<file path="src/rtl/idma_txrx_rx_packer_if.sv">
// Handshake bundle between the txrx byte receiver, the rx packer and the transport-layer read port.
// The master side drives bytes in and consumes words out; the packer sits on the slave side.
interface idma_txrx_rx_packer_if #(
  parameter int unsigned DataWidth = 32,
  parameter int unsigned FifoDepth = 4
);
  localparam int unsigned StrbWidth = DataWidth / 8;
  localparam int unsigned LvlWidth  = $clog2(FifoDepth + 1);

  logic [7:0]           rx_byte_i;
  logic                 rx_last_i;
  logic                 rx_valid_i;
  logic                 rx_ready_o;
  logic                 flush_i;
  logic [DataWidth-1:0] data_o;
  logic [StrbWidth-1:0] strb_o;
  logic                 last_o;
  logic                 valid_o;
  logic                 ready_i;
  logic [LvlWidth-1:0]  level_o;
  logic                 busy_o;

  modport master (
    output rx_byte_i, rx_last_i, rx_valid_i, flush_i, ready_i,
    input  rx_ready_o, data_o, strb_o, last_o, valid_o, level_o, busy_o
  );

  modport slave (
    input  rx_byte_i, rx_last_i, rx_valid_i, flush_i, ready_i,
    output rx_ready_o, data_o, strb_o, last_o, valid_o, level_o, busy_o
  );
endinterface

</file>
<file path="src/rtl/idma_txrx_rx_packer.sv">
// Packs received bytes little-endian into DataWidth words (closed on a full word or frame end)
// and queues them in a small FIFO toward the transport-layer read port.
module idma_txrx_rx_packer #(
  parameter int unsigned DataWidth = 32,
  parameter int unsigned FifoDepth = 4
) (
  input logic                   clk_i,
  input logic                   rst_ni,
  idma_txrx_rx_packer_if.slave  bus
);
  localparam int unsigned StrbWidth = DataWidth / 8;
  localparam int unsigned LvlWidth  = $clog2(FifoDepth + 1);
  localparam int unsigned CntWidth  = $clog2(StrbWidth);
  localparam int unsigned PtrWidth  = $clog2(FifoDepth);

  typedef struct packed {
    logic [DataWidth-1:0] data;
    logic [StrbWidth-1:0] strb;
    logic                 last;
  } word_t;

  word_t                mem [FifoDepth];
  logic [CntWidth-1:0]  cnt;
  logic [DataWidth-1:0] partial;
  logic [PtrWidth-1:0]  wptr;
  logic [PtrWidth-1:0]  rptr;
  logic [LvlWidth-1:0]  level;

  logic  full;
  logic  empty;
  logic  accept;
  logic  close_word;
  logic  push;
  logic  pop;
  word_t push_word;

  function automatic logic [PtrWidth-1:0] ptr_inc(input logic [PtrWidth-1:0] p);
    return (p == PtrWidth'(FifoDepth - 1)) ? '0 : p + 1'b1;
  endfunction

  // Ready looks only at the registered level: a pop on this edge never frees a slot early.
  assign full          = (level == LvlWidth'(FifoDepth));
  assign empty         = (level == '0);
  assign bus.rx_ready_o = !full && !bus.flush_i;
  assign accept        = bus.rx_valid_i && bus.rx_ready_o;
  assign close_word    = (cnt == CntWidth'(StrbWidth - 1)) || bus.rx_last_i;
  assign push          = accept && close_word;
  assign pop           = !empty && bus.ready_i && !bus.flush_i;

  // Assemble the closing word: lanes below the counter come from the partial register,
  // the counter's lane takes the incoming byte, and higher lanes stay zero.
  always_comb begin
    // NOTE: defaulting every field first keeps this block purely combinational (no latches).
    push_word      = '0;
    push_word.last = bus.rx_last_i;
    for (int i = 0; i < StrbWidth; i++) begin
      if (CntWidth'(i) == cnt) begin
        push_word.data[8*i +: 8] = bus.rx_byte_i;
        push_word.strb[i]        = 1'b1;
      end else if (CntWidth'(i) < cnt) begin
        push_word.data[8*i +: 8] = partial[8*i +: 8];
        push_word.strb[i]        = 1'b1;
      end
    end
  end

  // NOTE: all state below uses non-blocking assignments so every register samples pre-edge values.
  always_ff @(posedge clk_i or negedge rst_ni) begin
    if (!rst_ni) begin
      cnt     <= '0;
      partial <= '0;
    end else if (bus.flush_i) begin
      cnt     <= '0;
      partial <= '0;
    end else if (accept) begin
      if (close_word) begin
        cnt     <= '0;
        partial <= '0;
      end else begin
        cnt <= cnt + 1'b1;
        for (int i = 0; i < StrbWidth; i++) begin
          if (CntWidth'(i) == cnt) partial[8*i +: 8] <= bus.rx_byte_i;
        end
      end
    end
  end

  always_ff @(posedge clk_i or negedge rst_ni) begin
    if (!rst_ni) begin
      wptr  <= '0;
      rptr  <= '0;
      level <= '0;
    end else if (bus.flush_i) begin
      wptr  <= '0;
      rptr  <= '0;
      level <= '0;
    end else begin
      if (push) wptr <= ptr_inc(wptr);
      if (pop)  rptr <= ptr_inc(rptr);
      unique case ({push, pop})
        2'b10:   level <= level + 1'b1;
        2'b01:   level <= level - 1'b1;
        default: level <= level;
      endcase
    end
  end

  // NOTE: the storage array has no reset; stale entries are never visible because outputs are gated by valid.
  always_ff @(posedge clk_i) begin
    if (push) mem[wptr] <= push_word;
  end

  assign bus.valid_o = !empty;
  assign bus.data_o  = bus.valid_o ? mem[rptr].data : '0;
  assign bus.strb_o  = bus.valid_o ? mem[rptr].strb : '0;
  assign bus.last_o  = bus.valid_o ? mem[rptr].last : 1'b0;
  assign bus.level_o = level;
  assign bus.busy_o  = !empty || (cnt != '0);
endmodule

</file>
<file path="src/flat_wrapper.sv">
// flat-port wrapper written by rule: the top's interface ports become plain ports
module idma_txrx_rx_packer_flat 
#(
  parameter int unsigned DataWidth = 32,
  parameter int unsigned FifoDepth = 4
)
  (clk_i, rst_ni, bus_rx_byte_i, bus_rx_last_i, bus_rx_valid_i, bus_flush_i, bus_ready_i, bus_rx_ready_o, bus_data_o, bus_strb_o, bus_last_o, bus_valid_o, bus_level_o, bus_busy_o);
  idma_txrx_rx_packer_if #(.DataWidth(DataWidth), .FifoDepth(FifoDepth)) bus_i ();
  input logic clk_i;
  input logic rst_ni;
  input wire logic [$bits(bus_i.rx_byte_i)-1:0] bus_rx_byte_i;
  input wire logic [$bits(bus_i.rx_last_i)-1:0] bus_rx_last_i;
  input wire logic [$bits(bus_i.rx_valid_i)-1:0] bus_rx_valid_i;
  input wire logic [$bits(bus_i.flush_i)-1:0] bus_flush_i;
  input wire logic [$bits(bus_i.ready_i)-1:0] bus_ready_i;
  output wire logic [$bits(bus_i.rx_ready_o)-1:0] bus_rx_ready_o;
  output wire logic [$bits(bus_i.data_o)-1:0] bus_data_o;
  output wire logic [$bits(bus_i.strb_o)-1:0] bus_strb_o;
  output wire logic [$bits(bus_i.last_o)-1:0] bus_last_o;
  output wire logic [$bits(bus_i.valid_o)-1:0] bus_valid_o;
  output wire logic [$bits(bus_i.level_o)-1:0] bus_level_o;
  output wire logic [$bits(bus_i.busy_o)-1:0] bus_busy_o;
  assign bus_i.rx_byte_i = bus_rx_byte_i;
  assign bus_i.rx_last_i = bus_rx_last_i;
  assign bus_i.rx_valid_i = bus_rx_valid_i;
  assign bus_i.flush_i = bus_flush_i;
  assign bus_i.ready_i = bus_ready_i;
  assign bus_rx_ready_o = bus_i.rx_ready_o;
  assign bus_data_o = bus_i.data_o;
  assign bus_strb_o = bus_i.strb_o;
  assign bus_last_o = bus_i.last_o;
  assign bus_valid_o = bus_i.valid_o;
  assign bus_level_o = bus_i.level_o;
  assign bus_busy_o = bus_i.busy_o;
  idma_txrx_rx_packer #(.DataWidth(DataWidth), .FifoDepth(FifoDepth)) u_core (.clk_i(clk_i), .rst_ni(rst_ni), .bus(bus_i));
endmodule
</file>
<file path="config.mk">
export PLATFORM = ihp-sg13g2
export DESIGN_NAME = idma_txrx_rx_packer_flat
export DESIGN_NICKNAME = d
export VERILOG_FILES = /design/src/rtl/idma_txrx_rx_packer_if.sv /design/src/rtl/idma_txrx_rx_packer.sv /design/src/flat_wrapper.sv
export SDC_FILE = /design/constraint.sdc
export NUM_CORES = 1
export LEC_CHECK = 0
export ABC_AREA = 1
export BUFFER_PORTS_ARGS = -buffer_cell sg13g2_buf_2
export CORE_UTILIZATION = 45
export CTS_CLUSTER_SIZE = 6
export DETAILED_ROUTE_END_ITERATION = 8
export GPL_TIMING_DRIVEN = 0
export PLACE_DENSITY = 0.62
export SLEW_MARGIN = 20
export SYNTH_ARGS = -nofsm -noshare
export SYNTH_HDL_FRONTEND = slang
export SYNTH_SLANG_ARGS = --single-unit
</file>
<file path="constraint.sdc">
create_clock -name clk_i -period 2.2 [get_ports clk_i]
set_input_delay 0.22 -clock clk_i [delete_from_list [all_inputs] [get_ports clk_i]]
set_output_delay 0.22 -clock clk_i [all_outputs]
set_load 0.02 [all_outputs]
</file>
==> impl_results.md, run 1 <==
* Antenna Nets Post-Route at 0
* Tot GR Track Use at approximately a tenth
* Reg clk slew, reported paths at around 0.030 ns
* Starting Density at a little under half
* Slew @ Worst Pin at 0.421 ns
* Setup repair bufs after CTS at 0
* Ys Warns at 1
* Gpl congestion at between 0.4 and 0.5
* Via count at 7379
* Arrival @ worst endpoint at 1.81 ns
* Setup Skew at approximately 0.016 ns
* Syn Area/Cell at 16.9 sq um
* Max Transition Viols Final at 0
* Worst setup path startpoint: u_core.bus.level_o[0]$_DFFE_PN0P_
* Hold path startpoint: bus_flush_i
* Ant. Diodes at 0
* Skew-Pair Late Insertion Delay at around 0.38 ns
* Synth unique cells at 24
* Max-fanout violation count at 1
* Core box area at about 0.034 sq mm
* Post-synth top cells: dfrbpq_1, a21oi_1, nor2_1, o21ai_1, inv_1
* Area of the multi-input gates at around 0.0056 sq mm
* Clock tree buffer depth at 3
* CP Capture Type: output pin
* Vias in the first global route at approximately 7600
* Nets at around 1300
* Max FO, Critical Path at 8
* Max Used Layer: Metal5
* # H-tree levels at 5
* #FFs+latches synth at between 150 and 200
* Top cell type's share of synthesized area at between 50% and 60%
* Most instantiated library cell after synthesis: dfrbpq_1
* Post-synthesis sequential area ratio at around 56%
* Num CTS Buffers at between 40 and 50
* Final hold vios at 0
* Failing checks: max-fanout violations
* Post-route DRC at 0
* Top FF cell, synth: dfrbpq_1
* Port Buffers at 55
* Initial antenna violation count at 0
* Setup TNS at 0 ns
* Maxcap violations at 0
* Filler instances at 1831
* Leak Pwr at 1020 nW
* Cells after Synth at roughly 900
* Register area at 0.00867 sq mm
* Tmin final at about 2 ns
* Crit path kind: reg -> out
* Die ar. at 0.0488 sq mm
* CP Launch Type: flop
* Share of cells above drive strength 1 at 12.7%
* Synth area leader: dfrbpq_1
* Setup violators final at 0
* CTS Sinks at approximately 180
* Slew Limit Headroom at ~83%
* Global-route wire length before repair at ~56000 um
* DR iter-0 viols at between 300 and 400
* HP Class: in -> reg
* Tcrit/Tclk final at 92.1%
* Largest net degree at the start of global routing at 17
* GRT overflow at 0
* Fmax achieved at roughly 490 MHz
* Data required time of the critical path at 1.98 ns
* Status: complete, but fails checks
* Maximum VDD drop at roughly 5.4 mV
* Metal4 WL post-DR at around 1700 um
* First drt pass iteration count at 4
* DRT Metal2 WL at about 19000 um
* IO Count at 57
* Die extent in y at ~220 um
* Pwr Total at between 10 and 15 mW
* Post-synth design cell area at 0.0156 sq mm
* Vias/cell at 5.89
* Root Driver: buf_8
* Top cells by area, synth: dfrbpq_1, a21oi_1, o21ai_1, mux2_1, nor2_1
* # rows at 48
* Tapcell Cnt at 0
* Final WL at approximately 37000 um
* Wire length per cell at about 30 um
* Area Growth Syn to Fin at 23.5%
* Reg-to-reg startpoint: u_core.cnt[1]$_DFFE_PN0P_
* Metal3 wire length at approximately 17000 um
* Die W at 221 um
* PD cells at around 600 mW/mm^2
* Unrepaired setup endpoints after global routing: false
* Hpwl dp at between 20000 and 30000 um
* CTS tree: done
-- final timing paths --
kind,to,slack [ns],cells after the start
setup reg to reg,u_core.mem[1][0]$_DFFE_PP_,0.24,13
hold reg to reg,u_core.mem[1][31]$_DFFE_PP_,0.30,2
max in group asynchronous,u_core.partial[17]$_DFFE_PN0P_,1.46,4
setup / recovery,bus_busy_o,0.17,8
hold / removal,u_core.wptr[1]$_DFFE_PN0P_,0.02,2
min in group asynchronous,u_core.partial[8]$_DFFE_PN0P_,0.17,2
-- timing repair --
action / 4_1_cts / 5_1_grt
setup endpoints to repair: 21 / 34
resized for setup: 7 / 7
hold buffers: 0 / 0
gates cloned: 0 / 0
-- stage by stage --
stage	cell area, sq um	hold slack, ns	utilization (%)	setup WS [ns]	instances
after floorplan	16600	0.279	-	0.881	1063
after global placement	17100	0.290	50.9	0.584	1118
after detailed placement	17600	0.291	52.4	0.149	1188
after CTS	19200	0.00404	57.1	0.0109	1252
after global routing	19200	0.00195	57.2	0.00287	1252
final	19200	0.0215	57.2	0.174	1252
-- routing by layer --
| layer | vias to the layer above | GRT usage, % |
|---|---|---|
| Metal3 | 202 | 16.6 |
| Metal2 | 3451 | 25.1 |
| Metal1 | 3724 | - |
| Metal5 | - | 0 |
| Metal4 | 2 | 0.378 |
-- kinds of logic (layout without fill, tap and decap cells) --
group	count (synthesis)	in the layout	share of synthesized area (%)
mux	48	48	5.60
xor+xnor	1	1	0.0933
buf+inv	150	339	8.52
compound gates	294	294	17.4
other cells	1	144	0.0466
simple gates	249	249	12.6
flops	177	177	55.7
-- critical path: stages, from the launching register on --
cell and delay (ns):
dfrbpq_1 0.21, nor2_2 0.14, nand2_2 0.12, inv_1 0.13, buf_2 0.18, buf_1 0.15, buf_1 0.23, nand2_1 0.15
buf_2 0.13
-- placed cells by master (no fill, tap or decap), drive strengths merged, types with 25 or more instances in the layout --
master  count
tiehi     144
o21ai     104
mux2       48
nand2      67
nor2      111
dfrbpq    177
buf       240
inv        99
nand2b     40
a21oi     173
nand3      25
-- power breakdown --
part | switching [mW] | internal (mW)
Combinational | 1.59 | 0.963
Clock | 1.10 | 2.18
Sequential | 0.216 | 5.40
Total | 2.91 | 8.55
-- final cells by class --
| type | instances | area share, % |
|---|---|---|
| timing repair buffer | 125 | 5.39 |
| inverter | 84 | 2.39 |
| multi-input combinational | 592 | 28.9 |
| clock inverter | 15 | 0.425 |
| sequential | 177 | 45.1 |
| tie | 144 | 5.44 |
| clock buffer | 49 | 7.82 |
| buffer | 66 | 4.51 |
-- flip-flops by register name, summed over array words and instances (netlist names) --
register and flops:
u_core.rptr 2, u_core.mem 144, u_core.wptr 2, u_core.bus.level_o 3, u_core.cnt 2, u_core.partial 24
Note: power is estimated with default switching activity, not from simulation.
==> run 2: changes to the inputs <==
--- a/config.mk
+++ b/config.mk
@@ -12,6 +12,7 @@
 export DETAILED_ROUTE_END_ITERATION = 8
 export GPL_TIMING_DRIVEN = 0
 export PLACE_DENSITY = 0.62
+export REMOVE_ABC_BUFFERS = 1
 export SLEW_MARGIN = 20
 export SYNTH_ARGS = -nofsm -noshare
 export SYNTH_HDL_FRONTEND = slang
==> run 2 against run 1 <==
  * The flow still finishes with violations (max-fanout violations)
  * Via count down 6.3%
  * Maximum frequency is 1.7% lower
  * Flip-flop and latch count unchanged
  * Hold slack improved by 0.022 ns
  * Clock-buffer cell count unchanged
  * Power fell by 1.5%
  * Critical path type is now reg -> reg
  * Largest cell class unchanged
==> impl_results.md, run 2 (same netlist as run 1, synthesis figures left out) <==
* CTS Sinks at 177 (unchanged)
* Tmin final at 2.06 ns (+0.0353 ns)
* Reg clk slew, reported paths at 0.03 ns (about the same)
* Commonest cells after routing, fill and taps aside: dfrbpq_1, a21oi_1, tiehi
* Ant. Diodes at 0 (unchanged)
* Final WL at 32200 um (-14%)
* Die W at 221 um (unchanged)
* Hold path startpoint: bus_rx_last_i
* Status: complete, but fails checks
* Setup Skew at 0.00443 ns (-0.0115 ns)
* Slew @ Worst Pin at 0.401 ns (-0.0200 ns)
* Hold path depth at 3 (+1)
* Register area at 0.00867 sq mm (about the same)
* Largest net degree at the start of global routing at 17 (unchanged)
* Global-route wire length before repair at 49700 um (-10%)
* Switching power at 2.77 mW (-4.8%)
* Starting Density at 46.3% (unchanged)
* First drt pass iteration count at 4 (unchanged)
* Num CTS Buffers at 49 (unchanged)
* Most flop-heavy register: u_core.mem
* Leak Pwr at 1030 nW (+0.90%)
* Internal power at 8.52 mW (-0.35%)
* Filler instances at 1897 (+3.6%)
* Slew Limit Headroom at 84.0% (+0.80 points)
* Initial antenna violation count at 0 (unchanged)
* Max FO, Critical Path at 8 (unchanged)
* CTS tree: done
* PD cells at 603 mW/mm^2 (+1.3%)
* Maximum VDD drop at 8.42 mV (+57%)
* Clock tree buffer depth at 3 (unchanged)
* HP Class: in -> reg
* Share of cells above drive strength 1 at 11.9% (-0.76 points)
* Skew-Pair Late Insertion Delay at 0.38 ns (about the same)
* Hold Crit Endpoint: u_core.mem[2][0]$_DFFE_PP_
* Tot GR Track Use at 8.98% (-1.3 points)
* Antenna Nets Post-Route at 0 (unchanged)
* Core box area at 0.0336 sq mm (unchanged)
* Port Buffers at 56 (+1.8%)
* Max Transition Viols Final at 0 (unchanged)
* Die extent in y at 221 um (unchanged)
* Fin util at 55.6% (-1.5 points)
* Pwr Total at 11.3 mW (-1.5%)
* Hold_ws at 0.0431 ns (+0.0216 ns)
* Crit path kind: reg -> reg
* Seq pwr share at 49.9% (+0.8 points)
* Post-route DRC at 0 (unchanged)
* Wire length per cell at 26.3 um (-12%)
* Setup violators final at 0 (unchanged)
* Maxcap violations at 0 (unchanged)
* Tapcell Cnt at 0 (unchanged)
* Largest register FFs at 144 (unchanged)
* # H-tree levels at 5 (unchanged)
* Max-fanout violation count at 1 (unchanged)
* Arrival @ worst endpoint at 2.30 ns (+0.49 ns)
* Reg-to-reg startpoint: u_core.cnt[1]$_DFFE_PN0P_
* # rows at 48 (unchanged)
* Sw Ratio at 24.5% (-0.85 points)
* Via count at 6911 (-6.3%)
* Gpl congestion at 0.466 (-0.89%)
* Area of the multi-input gates at 0.00557 sq mm (+0.26%)
* Final hold vios at 0 (unchanged)
* Tcrit/Tclk final at 93.7% (+1.6 points)
* Unrepaired setup endpoints after global routing: false
* DR iter-0 viols at 321 (-15%)
* Combinational share of power at 21.5% (-0.8 points)
* Fmax achieved at 485 MHz (-1.7%)
* Leading cell type in the layout, fill and taps excluded: dfrbpq_1
* Die ar. at 0.0488 sq mm (unchanged)
* Root Driver: buf_8
* RR Endpoint: u_core.mem[1][36]$_DFFE_PP_
* CP Launch Type: flop
* Register-to-register setup slack at 0.14 ns (-0.10 ns)
* Vias in the first global route at 7344 (-3.1%)
* GRT overflow at 0 (unchanged)
* Hpwl dp at 24300 um (-14%)
* Reg2Reg Depth at 15 (+2)
* Data required time of the critical path at 2.44 ns (+0.46 ns)
* Failing checks: max-fanout violations
* Clock power share at 28.6% (about the same)
* CP Capture Type: flop
* IO Count at 57 (unchanged)
* Nets at 1224 (-2.3%)
* Vias/cell at 5.65 (-4.1%)
* Area Growth Syn to Fin at 20.2%
-- run 2: changes by cell type in the layout (fill, tap and decap cells not counted), moves of 2 or more --
cell,change
buf_8,-19
buf_1,-10
buf_2,+4
buf_4,-4
a21oi_1,-2
a21oi_2,+2
dfrbpq_1,-2
dfrbpq_2,+2
-- run 2: power by group through the flow --
stage | sequential [mW] | clock (mW) | combinational, mW
2_1_floorplan | 5.64 | 0 | 1.43
3_3_place_gp | 5.71 | 0 | 2.22
3_5_place_dp | 5.66 | 0 | 2.41
4_1_cts | 5.63 | 3.26 | 2.44
5_1_grt | 5.68 | 3.40 | 2.71
6_report | 5.63 | 3.23 | 2.42
-- run 2: area by class of cell --
cell class | count | share of cell area, %
Sequential cell | 177 | 46.4
Multi-Input combinational cell | 592 | 29.8
Clock buffer | 49 | 8.04
Timing Repair Buffer | 162 | 7.28
Tie cell | 144 | 5.59
Inverter | 84 | 2.48
Clock inverter | 15 | 0.437
-- run 2: timing repair --
item	in CTS	in global routing
hold buffers	0	0
setup buffers	0	1
gates resized for setup	20	17
setup endpoints to repair	44	88
pin swaps	0	1
-- run 2: worst max-delay path, cell delays in order, from the launching register on --
cell	delay [ns]
dfrbpq_1	0.17
buf_1	0.17
nand2_2	0.11
buf_2	0.16
nand2_1	0.05
nand3_1	0.08
buf_4	0.10
nor2_2	0.07
inv_2	0.05
nor2_2	0.12
buf_2	0.16
buf_1	0.18
buf_1	0.21
buf_2	0.18
nand2_1	0.07
o21ai_1	0.05
-- run 2: routing by layer --
metal	up-vias	GRT usage [%]	wire, um
Metal5	-	0	0
Metal4	0	0.0990	619
Metal3	114	15.0	14600
Metal2	3139	21.5	17000
Metal1	3658	-	-
-- run 2: worst max path at each step --
stage | from | to | slack (ns) | cells after the start
after floorplan | u_core.cnt[1]$_DFFE_PN0P_ | u_core.mem[1][10]$_DFFE_PP_ | -0.36 | 8
after global placement | u_core.rptr[0]$_DFFE_PN0P_ | bus_data_o[15] | -1.73 | 5
after detailed placement | u_core.rptr[0]$_DFFE_PN0P_ | bus_data_o[15] | -0.20 | 13
after CTS | u_core.rptr[0]$_DFFE_PN0P_ | bus_data_o[20] | 0.004 | 11
after global routing | u_core.cnt[1]$_DFFE_PN0P_ | u_core.mem[1][6]$_DFFE_PP_ | 0.002 | 15
final | u_core.cnt[1]$_DFFE_PN0P_ | u_core.mem[1][36]$_DFFE_PP_ | 0.14 | 15
-- run 2: stage by stage --
stage	instances	setup TNS, ns	setup WS, ns	cell area, sq um
2_1_floorplan	997	-19.34	-0.359	15700
6_report	1223	0	0.139	18700
3_3_place_gp	1053	-170.20	-1.73	16200
4_1_cts	1222	0	0.00437	18600
3_5_place_dp	1160	-2.37	-0.203	17000
5_1_grt	1223	0	0.00233	18700
